File: src/rtl/pipe_pkg.sv
// Shared definitions for the elastic pipeline stage registers:
// control-bundle layout, NOP control word and occupancy states.
package pipe_pkg;

    localparam int MEMREAD_B    = 0;
    localparam int MEMWRITE_B   = 1;
    localparam int MEMTOREG_LO  = 2;
    localparam int MEMTOREG_W   = 2;
    localparam int REGWRITE_B   = 4;
    localparam int REGDST_LO    = 5;
    localparam int REGDST_W     = 2;

    localparam int CTRL_W_EXMEM = 7;

    localparam logic [CTRL_W_EXMEM-1:0] CTRL_NOP = '0;

    typedef enum logic [1:0] {
        ST_EMPTY = 2'd0,
        ST_ONE   = 2'd1,
        ST_FULL  = 2'd2
    } occ_e;

endpackage

File: src/rtl/pipe_entry.sv
// One pipeline slot: valid bit plus data and control bundles,
// with load, valid-clear and flush (optionally clearing the payload).
module pipe_entry
    import pipe_pkg::*;
#(
    parameter int DATA_W         = 32,
    parameter int CTRL_W         = CTRL_W_EXMEM,
    parameter int FLUSH_CLR_DATA = 0
) (
    input  logic              clk,
    input  logic              rst,
    input  logic              i_load,
    input  logic              i_clr,
    input  logic              i_flush,
    input  logic [DATA_W-1:0] i_data,
    input  logic [CTRL_W-1:0] i_ctrl,
    output logic              o_valid,
    output logic [DATA_W-1:0] o_data,
    output logic [CTRL_W-1:0] o_ctrl
);

    logic              r_valid;
    logic [DATA_W-1:0] r_data;
    logic [CTRL_W-1:0] r_ctrl;

    // Slot storage; flush wins over load, load wins over clear
    always_ff @(posedge clk or negedge rst) begin
        if (!rst) begin
            r_valid <= 1'b0;
            r_data  <= '0;
            r_ctrl  <= '0;
        end else if (i_flush) begin
            r_valid <= 1'b0;
            if (FLUSH_CLR_DATA != 0) begin
                r_data <= '0;
                r_ctrl <= '0;
            end
        end else if (i_load) begin
            r_valid <= 1'b1;
            r_data  <= i_data;
            r_ctrl  <= i_ctrl;
        end else if (i_clr) begin
            r_valid <= 1'b0;
        end
    end

    assign o_valid = r_valid;
    assign o_data  = r_data;
    assign o_ctrl  = r_ctrl;

endmodule

File: src/rtl/pipe_stage_reg.sv
// Elastic pipeline stage register with stall, flush and optional
// skid entry; empty slots always present a NOP control bundle.
module pipe_stage_reg
    import pipe_pkg::*;
#(
    parameter int DATA_W         = 32,
    parameter int CTRL_W         = CTRL_W_EXMEM,
    parameter int SKID           = 1,
    parameter int FLUSH_CLR_DATA = 0
) (
    input  logic              clk,
    input  logic              rst,
    input  logic              in_valid,
    output logic              in_ready,
    input  logic [DATA_W-1:0] in_data,
    input  logic [CTRL_W-1:0] in_ctrl,
    input  logic              stall,
    input  logic              flush,
    output logic              out_valid,
    input  logic              out_ready,
    output logic [DATA_W-1:0] out_data,
    output logic [CTRL_W-1:0] out_ctrl,
    output logic [1:0]        count
);

    occ_e              r_state;
    occ_e              w_state_nxt;
    logic              w_drain;
    logic              w_acc;
    logic              w_main_ld;
    logic              w_main_clr;
    logic              w_skid_ld;
    logic              w_skid_clr;
    logic              w_main_v;
    logic              w_skid_v;
    logic [DATA_W-1:0] w_main_d;
    logic [CTRL_W-1:0] w_main_c;
    logic [DATA_W-1:0] w_skid_d;
    logic [CTRL_W-1:0] w_skid_c;
    logic [DATA_W-1:0] w_main_src_d;
    logic [CTRL_W-1:0] w_main_src_c;

    // With a skid entry, readiness depends only on held state
    assign in_ready = rst & ~stall &
        ((SKID != 0) ? ~w_skid_v : (~w_main_v | out_ready));

    assign w_drain = w_main_v & out_ready & ~stall;
    assign w_acc   = in_valid & in_ready & ~flush;

    // Occupancy state register
    always_ff @(posedge clk or negedge rst) begin
        if (!rst) begin
            r_state <= ST_EMPTY;
        end else begin
            r_state <= w_state_nxt;
        end
    end

    // Occupancy next-state: flush empties the stage unconditionally
    always_comb begin
        w_state_nxt = r_state;
        if (flush) begin
            w_state_nxt = ST_EMPTY;
        end else begin
            unique case (r_state)
                ST_EMPTY: begin
                    if (w_acc) w_state_nxt = ST_ONE;
                end
                ST_ONE: begin
                    if (w_acc && !w_drain) w_state_nxt = ST_FULL;
                    else if (!w_acc && w_drain) w_state_nxt = ST_EMPTY;
                end
                ST_FULL: begin
                    if (w_drain) w_state_nxt = ST_ONE;
                end
                default: w_state_nxt = ST_EMPTY;
            endcase
        end
    end

    // Slot controls: main is the older entry, skid the younger
    always_comb begin
        w_main_ld    = 1'b0;
        w_main_clr   = 1'b0;
        w_skid_ld    = 1'b0;
        w_skid_clr   = 1'b0;
        w_main_src_d = in_data;
        w_main_src_c = in_ctrl;
        if (!flush) begin
            unique case (r_state)
                ST_EMPTY: begin
                    w_main_ld = w_acc;
                end
                ST_ONE: begin
                    w_main_ld  = w_acc & w_drain;
                    w_main_clr = ~w_acc & w_drain;
                    w_skid_ld  = w_acc & ~w_drain;
                end
                ST_FULL: begin
                    w_main_ld    = w_drain;
                    w_skid_clr   = w_drain;
                    w_main_src_d = w_skid_d;
                    w_main_src_c = w_skid_c;
                end
                default: begin
                    w_main_ld = 1'b0;
                end
            endcase
        end
    end

    pipe_entry #(
        .DATA_W         (DATA_W),
        .CTRL_W         (CTRL_W),
        .FLUSH_CLR_DATA (FLUSH_CLR_DATA)
    ) u_main (
        .clk     (clk),
        .rst     (rst),
        .i_load  (w_main_ld),
        .i_clr   (w_main_clr),
        .i_flush (flush),
        .i_data  (w_main_src_d),
        .i_ctrl  (w_main_src_c),
        .o_valid (w_main_v),
        .o_data  (w_main_d),
        .o_ctrl  (w_main_c)
    );

    pipe_entry #(
        .DATA_W         (DATA_W),
        .CTRL_W         (CTRL_W),
        .FLUSH_CLR_DATA (FLUSH_CLR_DATA)
    ) u_skid (
        .clk     (clk),
        .rst     (rst),
        .i_load  (w_skid_ld),
        .i_clr   (w_skid_clr),
        .i_flush (flush),
        .i_data  (in_data),
        .i_ctrl  (in_ctrl),
        .o_valid (w_skid_v),
        .o_data  (w_skid_d),
        .o_ctrl  (w_skid_c)
    );

    assign out_valid = w_main_v;
    assign out_data  = w_main_d;
    assign out_ctrl  = w_main_v ? w_main_c : CTRL_W'(CTRL_NOP);
    assign count     = r_state;

endmodule

File: config.mk
export PLATFORM = asap7
export DESIGN_NAME = pipe_stage_reg
export DESIGN_NICKNAME = d
export VERILOG_FILES = /design/src/rtl/pipe_pkg.sv /design/src/rtl/pipe_entry.sv /design/src/rtl/pipe_stage_reg.sv
export SDC_FILE = /design/constraint.sdc
export NUM_CORES = 1
export LEC_CHECK = 0
export BUFFER_PORTS_ARGS = -buffer_cell BUFx2_ASAP7_75t_R
export CAP_MARGIN = 25
export CORE_MARGIN = 1
export CORE_UTILIZATION = 50
export CORNER = BC
export DETAILED_ROUTE_END_ITERATION = 6
export PLACE_DENSITY = 0.73
export SLEW_MARGIN = 20
export SYNTH_ARGS = -nofsm -noshare
export SYNTH_HDL_FRONTEND = slang
export SYNTH_SLANG_ARGS = --single-unit
File: constraint.sdc
# times in ps, capacitances in fF
create_clock -name clk -period 360 [get_ports clk]
set_clock_uncertainty 20 [all_clocks]
set_input_delay 36 -clock clk [delete_from_list [all_inputs] [get_ports clk]]
set_output_delay 36 -clock clk [all_outputs]
set_load 1 [all_outputs]
==> run summary, run 1 <==
Dpl cells - 613
Crit start category - flop
Async S/R FF share, synth - 100%
Status - complete, no violations
Largest net degree at the start of global routing - 85
Routed vias - 4,551
Max-slew headroom - 54.4%
Drt pass-1 iters - 4
CP endpoint kind - flop
Max Cap Violations - 0
R2R depth - 6
Final setup fails - 0
Worst hold start - flush
First-pass GRT wire length - 2.05 mm
Critical path data arrival time - 288 ps
Post-route ant nets - 0
Worst Path Class, Setup - flop to flop
Clk buf depth - 2
Drt initial violations - 157
Fillers - 614
Post-synth top area cell - DFFASRHQNx1
Worst-Margin Slew - 146 ps
Final min period - 273 ps
Diode count - 0
Seq/Total Area, Yosys - 51.5%
Post-synthesis average cell area - 0.156 um2
Hold Vio Cnt, Final - 0
Cell Area, Synth - 60.3 um2
Vias in the first global route - 4,442
RSZ-0062 raised after global routing - no
Hold Path Class - primary input to flop
Synth warnings - 1
Pins Over Slew Limit - 0
Post-CTS resize count - 0
Max FO, Critical Path - 21
Top cells by area, synth - DFFASRHQNx1 (52%), OA21x2 (13%), AO221x1 (9.4%)
Die ar. - 169 um2
TNS Setup - 0 ps
Count leader, synth - DFFASRHQNx1
Finished Layout Cells - 712
Layout net count - 672
Synth cell types - 23
Total routed wirelength - 1.24 mm
Fmax - 3660 MHz
DR vias/cell - 6.39
Die height - 13.0 um
Worst-skew pair later-pin latency - 48 ps
Worst Hold End - u_main.o_valid$_DFFE_PN0P_
Commonest cells post-synth - DFFASRHQNx1 (82), OA21x2 (78), NAND2x1 (47), NOR2x1 (47), INVx1 (43)
Placer Congestion - 0.539
Core footprint - 118 um2
Share of the synthesized area in the top cell type - 51.5%
Port Buf Inserts - 87
CTS tree - built
Root buf cell - BUFx4
Area grow syn2layout - 29.0%
Most common flop cell mapped by yosys - DFFASRHQNx1
FF-to-FF Start - count[1]$_DFFE_PN0P_
Die X - 13.0 um
Reg-to-reg endpoint - u_main.o_data[29]$_DFFE_PN0P_
Starting density of the core - 51.2%
Drt drc - 0
Total GRT Usage - 9.31%
Mapped Cells - 387
CP required - 374 ps
Total CTS buffers - 9
Setup slack, reg-to-reg - 87 ps
CTS H-tree depth - 3
Worst VDD drop - 0.00653 V
I/O pins - 88
Routed len/inst - 1.74 um
Share of layout cells above drive strength 1 - 44.0%
Register bit total from synthesis - 82
Reg clk slew, reported paths - 20 ps
Static leakage - 37.6 nW
Grt ovf - 0
TritonCTS Sinks - 82
Row cnt - 40
Final HPWL DP - 766 um
Final Cycle Share - 75.9%
WHS Path Cells - 4
Pwr per Cell Area - 11,800 nW/um2
==> cells by family (layout without fill, tap and decap cells) <==
group,after synthesis,in the layout,synth area share (%)
DFF,82,82,51.5
AOI/OAI and AO/OA,123,123,23.7
and+or+nand+nor,106,106,15.4
buffers and inverters,75,239,9.23
other,1,82,0.0725
==> per-layer routing <==
| layer | GRT usage (%) | wire length (um) | vias up |
|---|---|---|---|
| M1 | - | - | 1702 |
| M2 | 21.9 | 458 | 2476 |
| M3 | 18.0 | 597 | 307 |
| M4 | 3.18 | 130 | 66 |
| M5 | 2.97 | 49 | 0 |
| M6 | 0 | 0 | 0 |
| M7 | 0 | 0 | - |
==> placed cells by master (no fill, tap or decap), types with 2 or more instances in the layout <==
master       instances
NOR2x1              47
TIEHIx1             82
AO21x1               2
DFFASRHQNx1         82
INVx3                2
BUFx6f               4
BUFx3                4
AOI21x1              2
AO221x1             39
INVx1               43
BUFx2              170
AND3x1               2
BUFx4                9
NAND2x1             46
INVx4                4
OR3x1                6
OA21x2              78
==> repair_timing <==
item	4_1_cts	5_1_grt
hold endpoints to repair	114	1
hold buffers	82	1
setup buffers	0	0
==> power breakdown <==
| group | leakage [nW] | internal, mW | switching (mW) |
|---|---|---|---|
| combinational | 26.0 | 0.143 | 0.103 |
| clock | 1.39 | 0.0998 | 0.127 |
| sequential | 10.2 | 0.408 | 0.0387 |
| total | 37.6 | 0.650 | 0.269 |
==> critical path, cell delays in order (launching register included) <==
cell,delay (ps)
DFFASRHQNx1,56
INVx4,13
OR5x1,36
OR2x2,21
NAND2x1,53
BUFx6f,32
OA21x2,20
==> worst max path at each step <==
| stage | from | to | slack (ps) |
|---|---|---|---|
| after floorplan | count[1]$_DFFE_PN0P_ | u_skid.o_ctrl[6]$_DFFE_PN0P_ | 144 |
| after global placement | count[1]$_DFFE_PN0P_ | u_main.o_data[13]$_DFFE_PN0P_ | 101 |
| after detailed placement | count[1]$_DFFE_PN0P_ | u_main.o_data[8]$_DFFE_PN0P_ | 96 |
| after CTS | count[1]$_DFFE_PN0P_ | u_main.o_data[29]$_DFFE_PN0P_ | 92 |
| after global routing | count[1]$_DFFE_PN0P_ | u_main.o_data[30]$_DFFE_PN0P_ | 81 |
| final | count[1]$_DFFE_PN0P_ | u_main.o_data[29]$_DFFE_PN0P_ | 87 |
==> metrics by stage <==
stage          worst slack [ps]  utilization (%)  hold WS (ps)  total power, mW  instance area [um2]
2_1_floorplan               144                -        -0.903            0.603                 63.9
3_3_place_gp                101             59.5          28.8            0.679                 70.0
3_5_place_dp               96.2             59.5          29.1            0.681                 70.0
4_1_cts                    91.9             66.0          1.25            0.922                 77.8
5_1_grt                    81.3             66.1          2.14            0.947                 77.9
6_report                   86.7             66.1          2.91            0.919                 77.9
==> area by class of cell <==
cell class,count,area [um2],share of cell area (%)
Multi-Input combinational cell,229,23.7,30.5
Tap cell,80,2.33,3.00
Clock buffer,11,1.33,1.70
Sequential cell,82,31.1,39.9
Tie cell,82,3.59,4.61
Timing Repair Buffer,178,13.3,17.1
Clock inverter,5,0.437,0.562
Inverter,45,2.04,2.62
==> registers in the layout, summed over array words and instances (netlist names) <==
register,count
count,2
u_main.o_ctrl,7
u_main.o_data,32
u_main.o_valid,1
u_skid.o_ctrl,7
u_skid.o_data,32
u_skid.o_valid,1
(Power assumes the default switching activity.)
==> inputs of run 2 (changes only) <==
PLACE_DENSITY = 0.76   (was 0.73)
clock period = 240 ps   (was 360 ps; I/O delays follow)
==> run summary, run 2 (synthesized netlist as in run 1, its figures left out) <==
Total routed wirelength - 1.29 mm
CP max-delay cell - DFFASRHQNx1
Max Cap Violations - 0
Status - complete, no violations
Worst-skew pair later-pin latency - 47 ps
Final HPWL DP - 787 um
Static leakage - 41.3 nW
Fillers - 593
Placer Congestion - 0.543
CTS H-tree depth - 3
Clock Power Share - 22.6%
Worst path max stage delay - 55 ps
CP endpoint kind - flop
Routed vias - 4,806
Largest net degree at the start of global routing - 84
Area grow syn2layout - 35.1%
Fmax - 4200 MHz
Post-route ant nets - 0
Total CTS buffers - 9
CTS tree - built
Critical-path cell list - INVx4 -> OR5x1 -> OR3x2 -> BUFx6f -> NAND2x1 -> OA21x2 -> BUFx2
Diode count - 0
Vias in the first global route - 4,608
Combinational power share - 28.6%
Routed len/inst - 1.70 um
Drt drc - 0
Row cnt - 40
Switching Fraction - 28.2%
Max-slew headroom - 59.0%
Internal power - 0.986 mW
Drt pass-1 iters - 5
RSZ-0062 raised after global routing - yes
Worst-Margin Slew - 131 ps
Clk buf depth - 2
Port Buf Inserts - 87
First-pass GRT wire length - 2.09 mm
DR vias/cell - 6.32
Hold Vio Cnt, Final - 0
Hold Path Class - primary input to async pin
Pwr per Cell Area - 16,900 nW/um2
Fin util - 69.2%
Crit start category - flop
Die ar. - 169 um2
Starting density of the core - 51.2%
Final min period - 238 ps
Net Sw Power - 0.388 mW
TritonCTS Sinks - 82
Die X - 13.0 um
Critical path data arrival time - 251 ps
Share of layout cells above drive strength 1 - 47.9%
Reg clk slew, reported paths - 18 ps
Commonest non-fill, non-tap cell in the layout - BUFx2
Core footprint - 118 um2
CP required - 253 ps
Drt initial violations - 178
Grt ovf - 0
Worst VDD drop - 0.00878 V
Die height - 13.0 um
Layout net count - 721
Final Cycle Share - 99.1%
I/O pins - 88
Total GRT Usage - 9.62%
CP Buf/Inv Count - 3
Pins Over Slew Limit - 0
Max FO, Critical Path - 23
Final setup fails - 0
Most frequent cells in the layout - BUFx2 (213), DFFASRHQNx1 (82), TIEHIx1 (82)
Root buf cell - BUFx4
Worst Path Class, Setup - flop to flop
TNS Setup - 0 ps
Pwr Total - 1.37 mW
Seq pwr share - 48.8%
Crit path max-delay family - simple AND/OR/NAND/NOR gates
## run 2: stage by stage
stage | setup WS (ps) | cells | hold slack, ps | area, um2
6_report | 2.13 | 760 | 2.01 | 81.5
5_1_grt | -2.70 | 760 | 4.12 | 81.5
4_1_cts | 2.93 | 759 | 4.83 | 81.4
3_5_place_dp | 9.14 | 620 | 18.1 | 70.8
3_3_place_gp | 14.0 | 620 | 17.5 | 70.8
2_1_floorplan | 24.3 | 468 | -12.9 | 63.9
## run 2: path summary, 6_finish.rpt
path,depth (start not counted),slack [ps],start,endpoint
max in group asynchronous,4,153,rst,u_skid.o_data[10]$_DFFE_PN0P_
min,4,2,rst,u_main.o_data[19]$_DFFE_PN0P_
min reg2reg,2,29,u_main.o_data[10]$_DFFE_PN0P_,u_main.o_data[10]$_DFFE_PN0P_
max,7,2,count[1]$_DFFE_PN0P_,u_skid.o_data[10]$_DFFE_PN0P_
max reg2reg,7,2,count[1]$_DFFE_PN0P_,u_skid.o_data[10]$_DFFE_PN0P_
min in group clk,5,6,in_ctrl[3],u_skid.o_ctrl[3]$_DFFE_PN0P_
## run 2: timing repair
| item | 4_1_cts | 5_1_grt |
|---|---|---|
| gates resized for setup | 0 | 1 |
| endpoints found under the hold margin | 164 | 0 |
| hold buffers | 124 | 0 |
| setup buffers | 0 | 1 |
| setup endpoints to repair | 0 | 27 |
## run 2: cell type report
type / instances / area [um2] / area share [%]
Sequential cell: 82 / 31.1 / 38.1
Inverter: 45 / 2.04 / 2.50
Multi-Input combinational cell: 229 / 23.7 / 29.1
Clock buffer: 13 / 1.41 / 1.73
Tie cell: 82 / 3.59 / 4.40
Timing Repair Buffer: 227 / 17.2 / 21.1
Tap cell: 80 / 2.33 / 2.86
Clock inverter: 2 / 0.146 / 0.179
## run 2: worst reg2reg max path: cells and delay by family (launching register included)
| family | cells | stage delay (ps) |
|---|---|---|
| AND/OR/NAND/NOR | 3 | 84 |
| flip-flops | 1 | 55 |
| buffers and inverters | 3 | 49 |
| AO/OA/AOI/OAI | 1 | 17 |
## run 2: power groups by stage
stage	combinational [mW]	sequential, mW	clock, mW
finish	0.393	0.670	0.311
floorplan	0.227	0.677	0
global route	0.414	0.675	0.329
global placement	0.337	0.682	0
CTS	0.393	0.670	0.313
detailed placement	0.340	0.683	0
## run 2: layer usage
metal  up-vias  global-route usage [%]  wire [um]
M5           0                    3.78         62
M3         370                    20.2        652
M7           -                       0          0
M4          70                    2.99        150
M6           0                       0          0
M1        1799                       -          -
M2        2567                    20.2        426
==> inputs of run 3 (changes only) <==
BUFFER_PORTS_ARGS = unset   (was -buffer_cell BUFx2_ASAP7_75t_R)
DONT_BUFFER_PORTS = 1   (was unset)
PLACE_DENSITY = 0.69   (was 0.76)
==> run summary, run 3 (synthesized netlist as in run 1, its figures left out) <==
Status - complete, no violations
Final HPWL DP - 752 um
Critical-path cell list - INVx4 -> OR5x1 -> OR3x2 -> BUFx6f -> NAND2x1 -> OA21x2
Placer Congestion - 0.525
Die height - 13.0 um
I/O pins - 88
Share of layout cells above drive strength 1 - 44.9%
Total GRT Usage - 9.10%
Max FO, Critical Path - 41
Starting density of the core - 51.2%
Max Cap Violations - 0
CP Buf/Inv Count - 2
TritonCTS Sinks - 82
Area grow syn2layout - 30.9%
CP endpoint kind - flop
Crit path max-delay family - simple AND/OR/NAND/NOR gates
Most frequent cells in the layout - BUFx2 (172), DFFASRHQNx1 (82), TIEHIx1 (82)
CTS H-tree depth - 3
Die X - 13.0 um
Static leakage - 39.8 nW
Worst VDD drop - 0.00796 V
Post-route ant nets - 0
Pins Over Slew Limit - 0
Worst-skew pair later-pin latency - 47 ps
Row cnt - 40
Pwr per Cell Area - 17,100 nW/um2
CTS tree - built
Setup slack, reg-to-reg - 5 ps
Fin util - 67.0%
Final setup fails - 0
Final min period - 235 ps
Fmax - 4250 MHz
Diode count - 0
Root buf cell - BUFx4
Total routed wirelength - 1.29 mm
Drt pass-1 iters - 7
Pwr Total - 1.35 mW
Drt drc - 0
Drt initial violations - 214
RSZ-0062 raised after global routing - yes
Total CTS buffers - 9
Worst-Margin Slew - 170 ps
Largest net degree at the start of global routing - 83
Routed len/inst - 1.79 um
Die ar. - 169 um2
Hold Vio Cnt, Final - 0
Port Buf Inserts - 0
Clk buf depth - 2
Worst path max stage delay - 51 ps
Final Cycle Share - 98.0%
CP max-delay cell - DFFASRHQNx1
Core footprint - 118 um2
Fillers - 573
Max-slew headroom - 47.0%
Finished Layout Cells - 721
CP required - 253 ps
Layout net count - 681
Critical path data arrival time - 248 ps
Commonest non-fill, non-tap cell in the layout - BUFx2
Routed vias - 4,628
Vias in the first global route - 3,993
TNS Setup - 0 ps
Grt ovf - 0
Hold Path Class - primary input to async pin
Crit start category - flop
First-pass GRT wire length - 1.95 mm
Hold WS - 0.965 ps
DR vias/cell - 6.42
Dpl cells - 533
Reg clk slew, reported paths - 18 ps
Worst Path Class, Setup - flop to flop
## run 3: cell types whose count changed in the layout (fill, tap and decap cells not counted), moves of 2 or more
cell,change
BUFx3,+3
BUFx8,+2
BUFx2,-41
BUFx6f,-2
## run 3: layout make-up
cell class                      instances  area [um2]  area share [%]
Sequential cell                        82        31.1            39.4
Multi-Input combinational cell        229        23.8            30.1
Timing Repair Buffer                  187        14.4            18.2
Tie cell                               82        3.59            4.54
Tap cell                               80        2.33            2.95
Inverter                               45        2.04            2.58
Clock buffer                           15        1.72            2.18
Clock inverter                          1      0.0729          0.0923
## run 3: worst min-delay path, stage by stage
cell and delay (ps):
BUFx2 10, BUFx2 15, BUFx8 17, BUFx8 27
## run 3: routing by layer
layer | vias up | wire length (um) | global-route usage (%)
M1 | 1720 | - | -
M2 | 2485 | 410 | 19.0
M3 | 352 | 670 | 18.7
M4 | 69 | 145 | 2.99
M5 | 2 | 60 | 4.13
M6 | 0 | 0 | 0
M7 | - | 0 | 0
## run 3: repair_timing
item / 4_1_cts / 5_1_grt
hold buffers: 111 / 60
endpoints found under the setup margin: 0 / 13
setup buffers: 0 / 1
endpoints found under the hold margin: 164 / 57
## run 3: power breakdown
part / switching, mW / total, mW / internal (mW)
Sequential: 0.0588 / 0.671 / 0.612
Clock: 0.170 / 0.342 / 0.173
Combinational: 0.147 / 0.336 / 0.189
Total: 0.376 / 1.35 / 0.974
## run 3: per-stage QoR
stage          setup WS (ps)  instance area [um2]
2_1_floorplan           24.3                 63.9
3_3_place_gp            13.3                 64.4
3_5_place_dp            10.6                 64.4
4_1_cts                 7.28                 74.5
5_1_grt                -1.98                 79.0
6_report                4.75                 79.0
## run 3: path summary, 6_finish.rpt
path / startpoint / end / cells after the start
worst max-delay path: count[1]$_DFFE_PN0P_ / u_skid.o_data[7]$_DFFE_PN0P_ / 6
worst min-delay path: rst / u_main.o_data[18]$_DFFE_PN0P_ / 4
worst max register to register: count[1]$_DFFE_PN0P_ / u_skid.o_data[7]$_DFFE_PN0P_ / 6
worst min register to register: u_skid.o_data[10]$_DFFE_PN0P_ / u_skid.o_data[10]$_DFFE_PN0P_ / 2
max in group asynchronous: rst / count[0]$_DFFE_PN0P_ / 4
min in group clk: flush / u_skid.o_valid$_DFFE_PN0P_ / 4
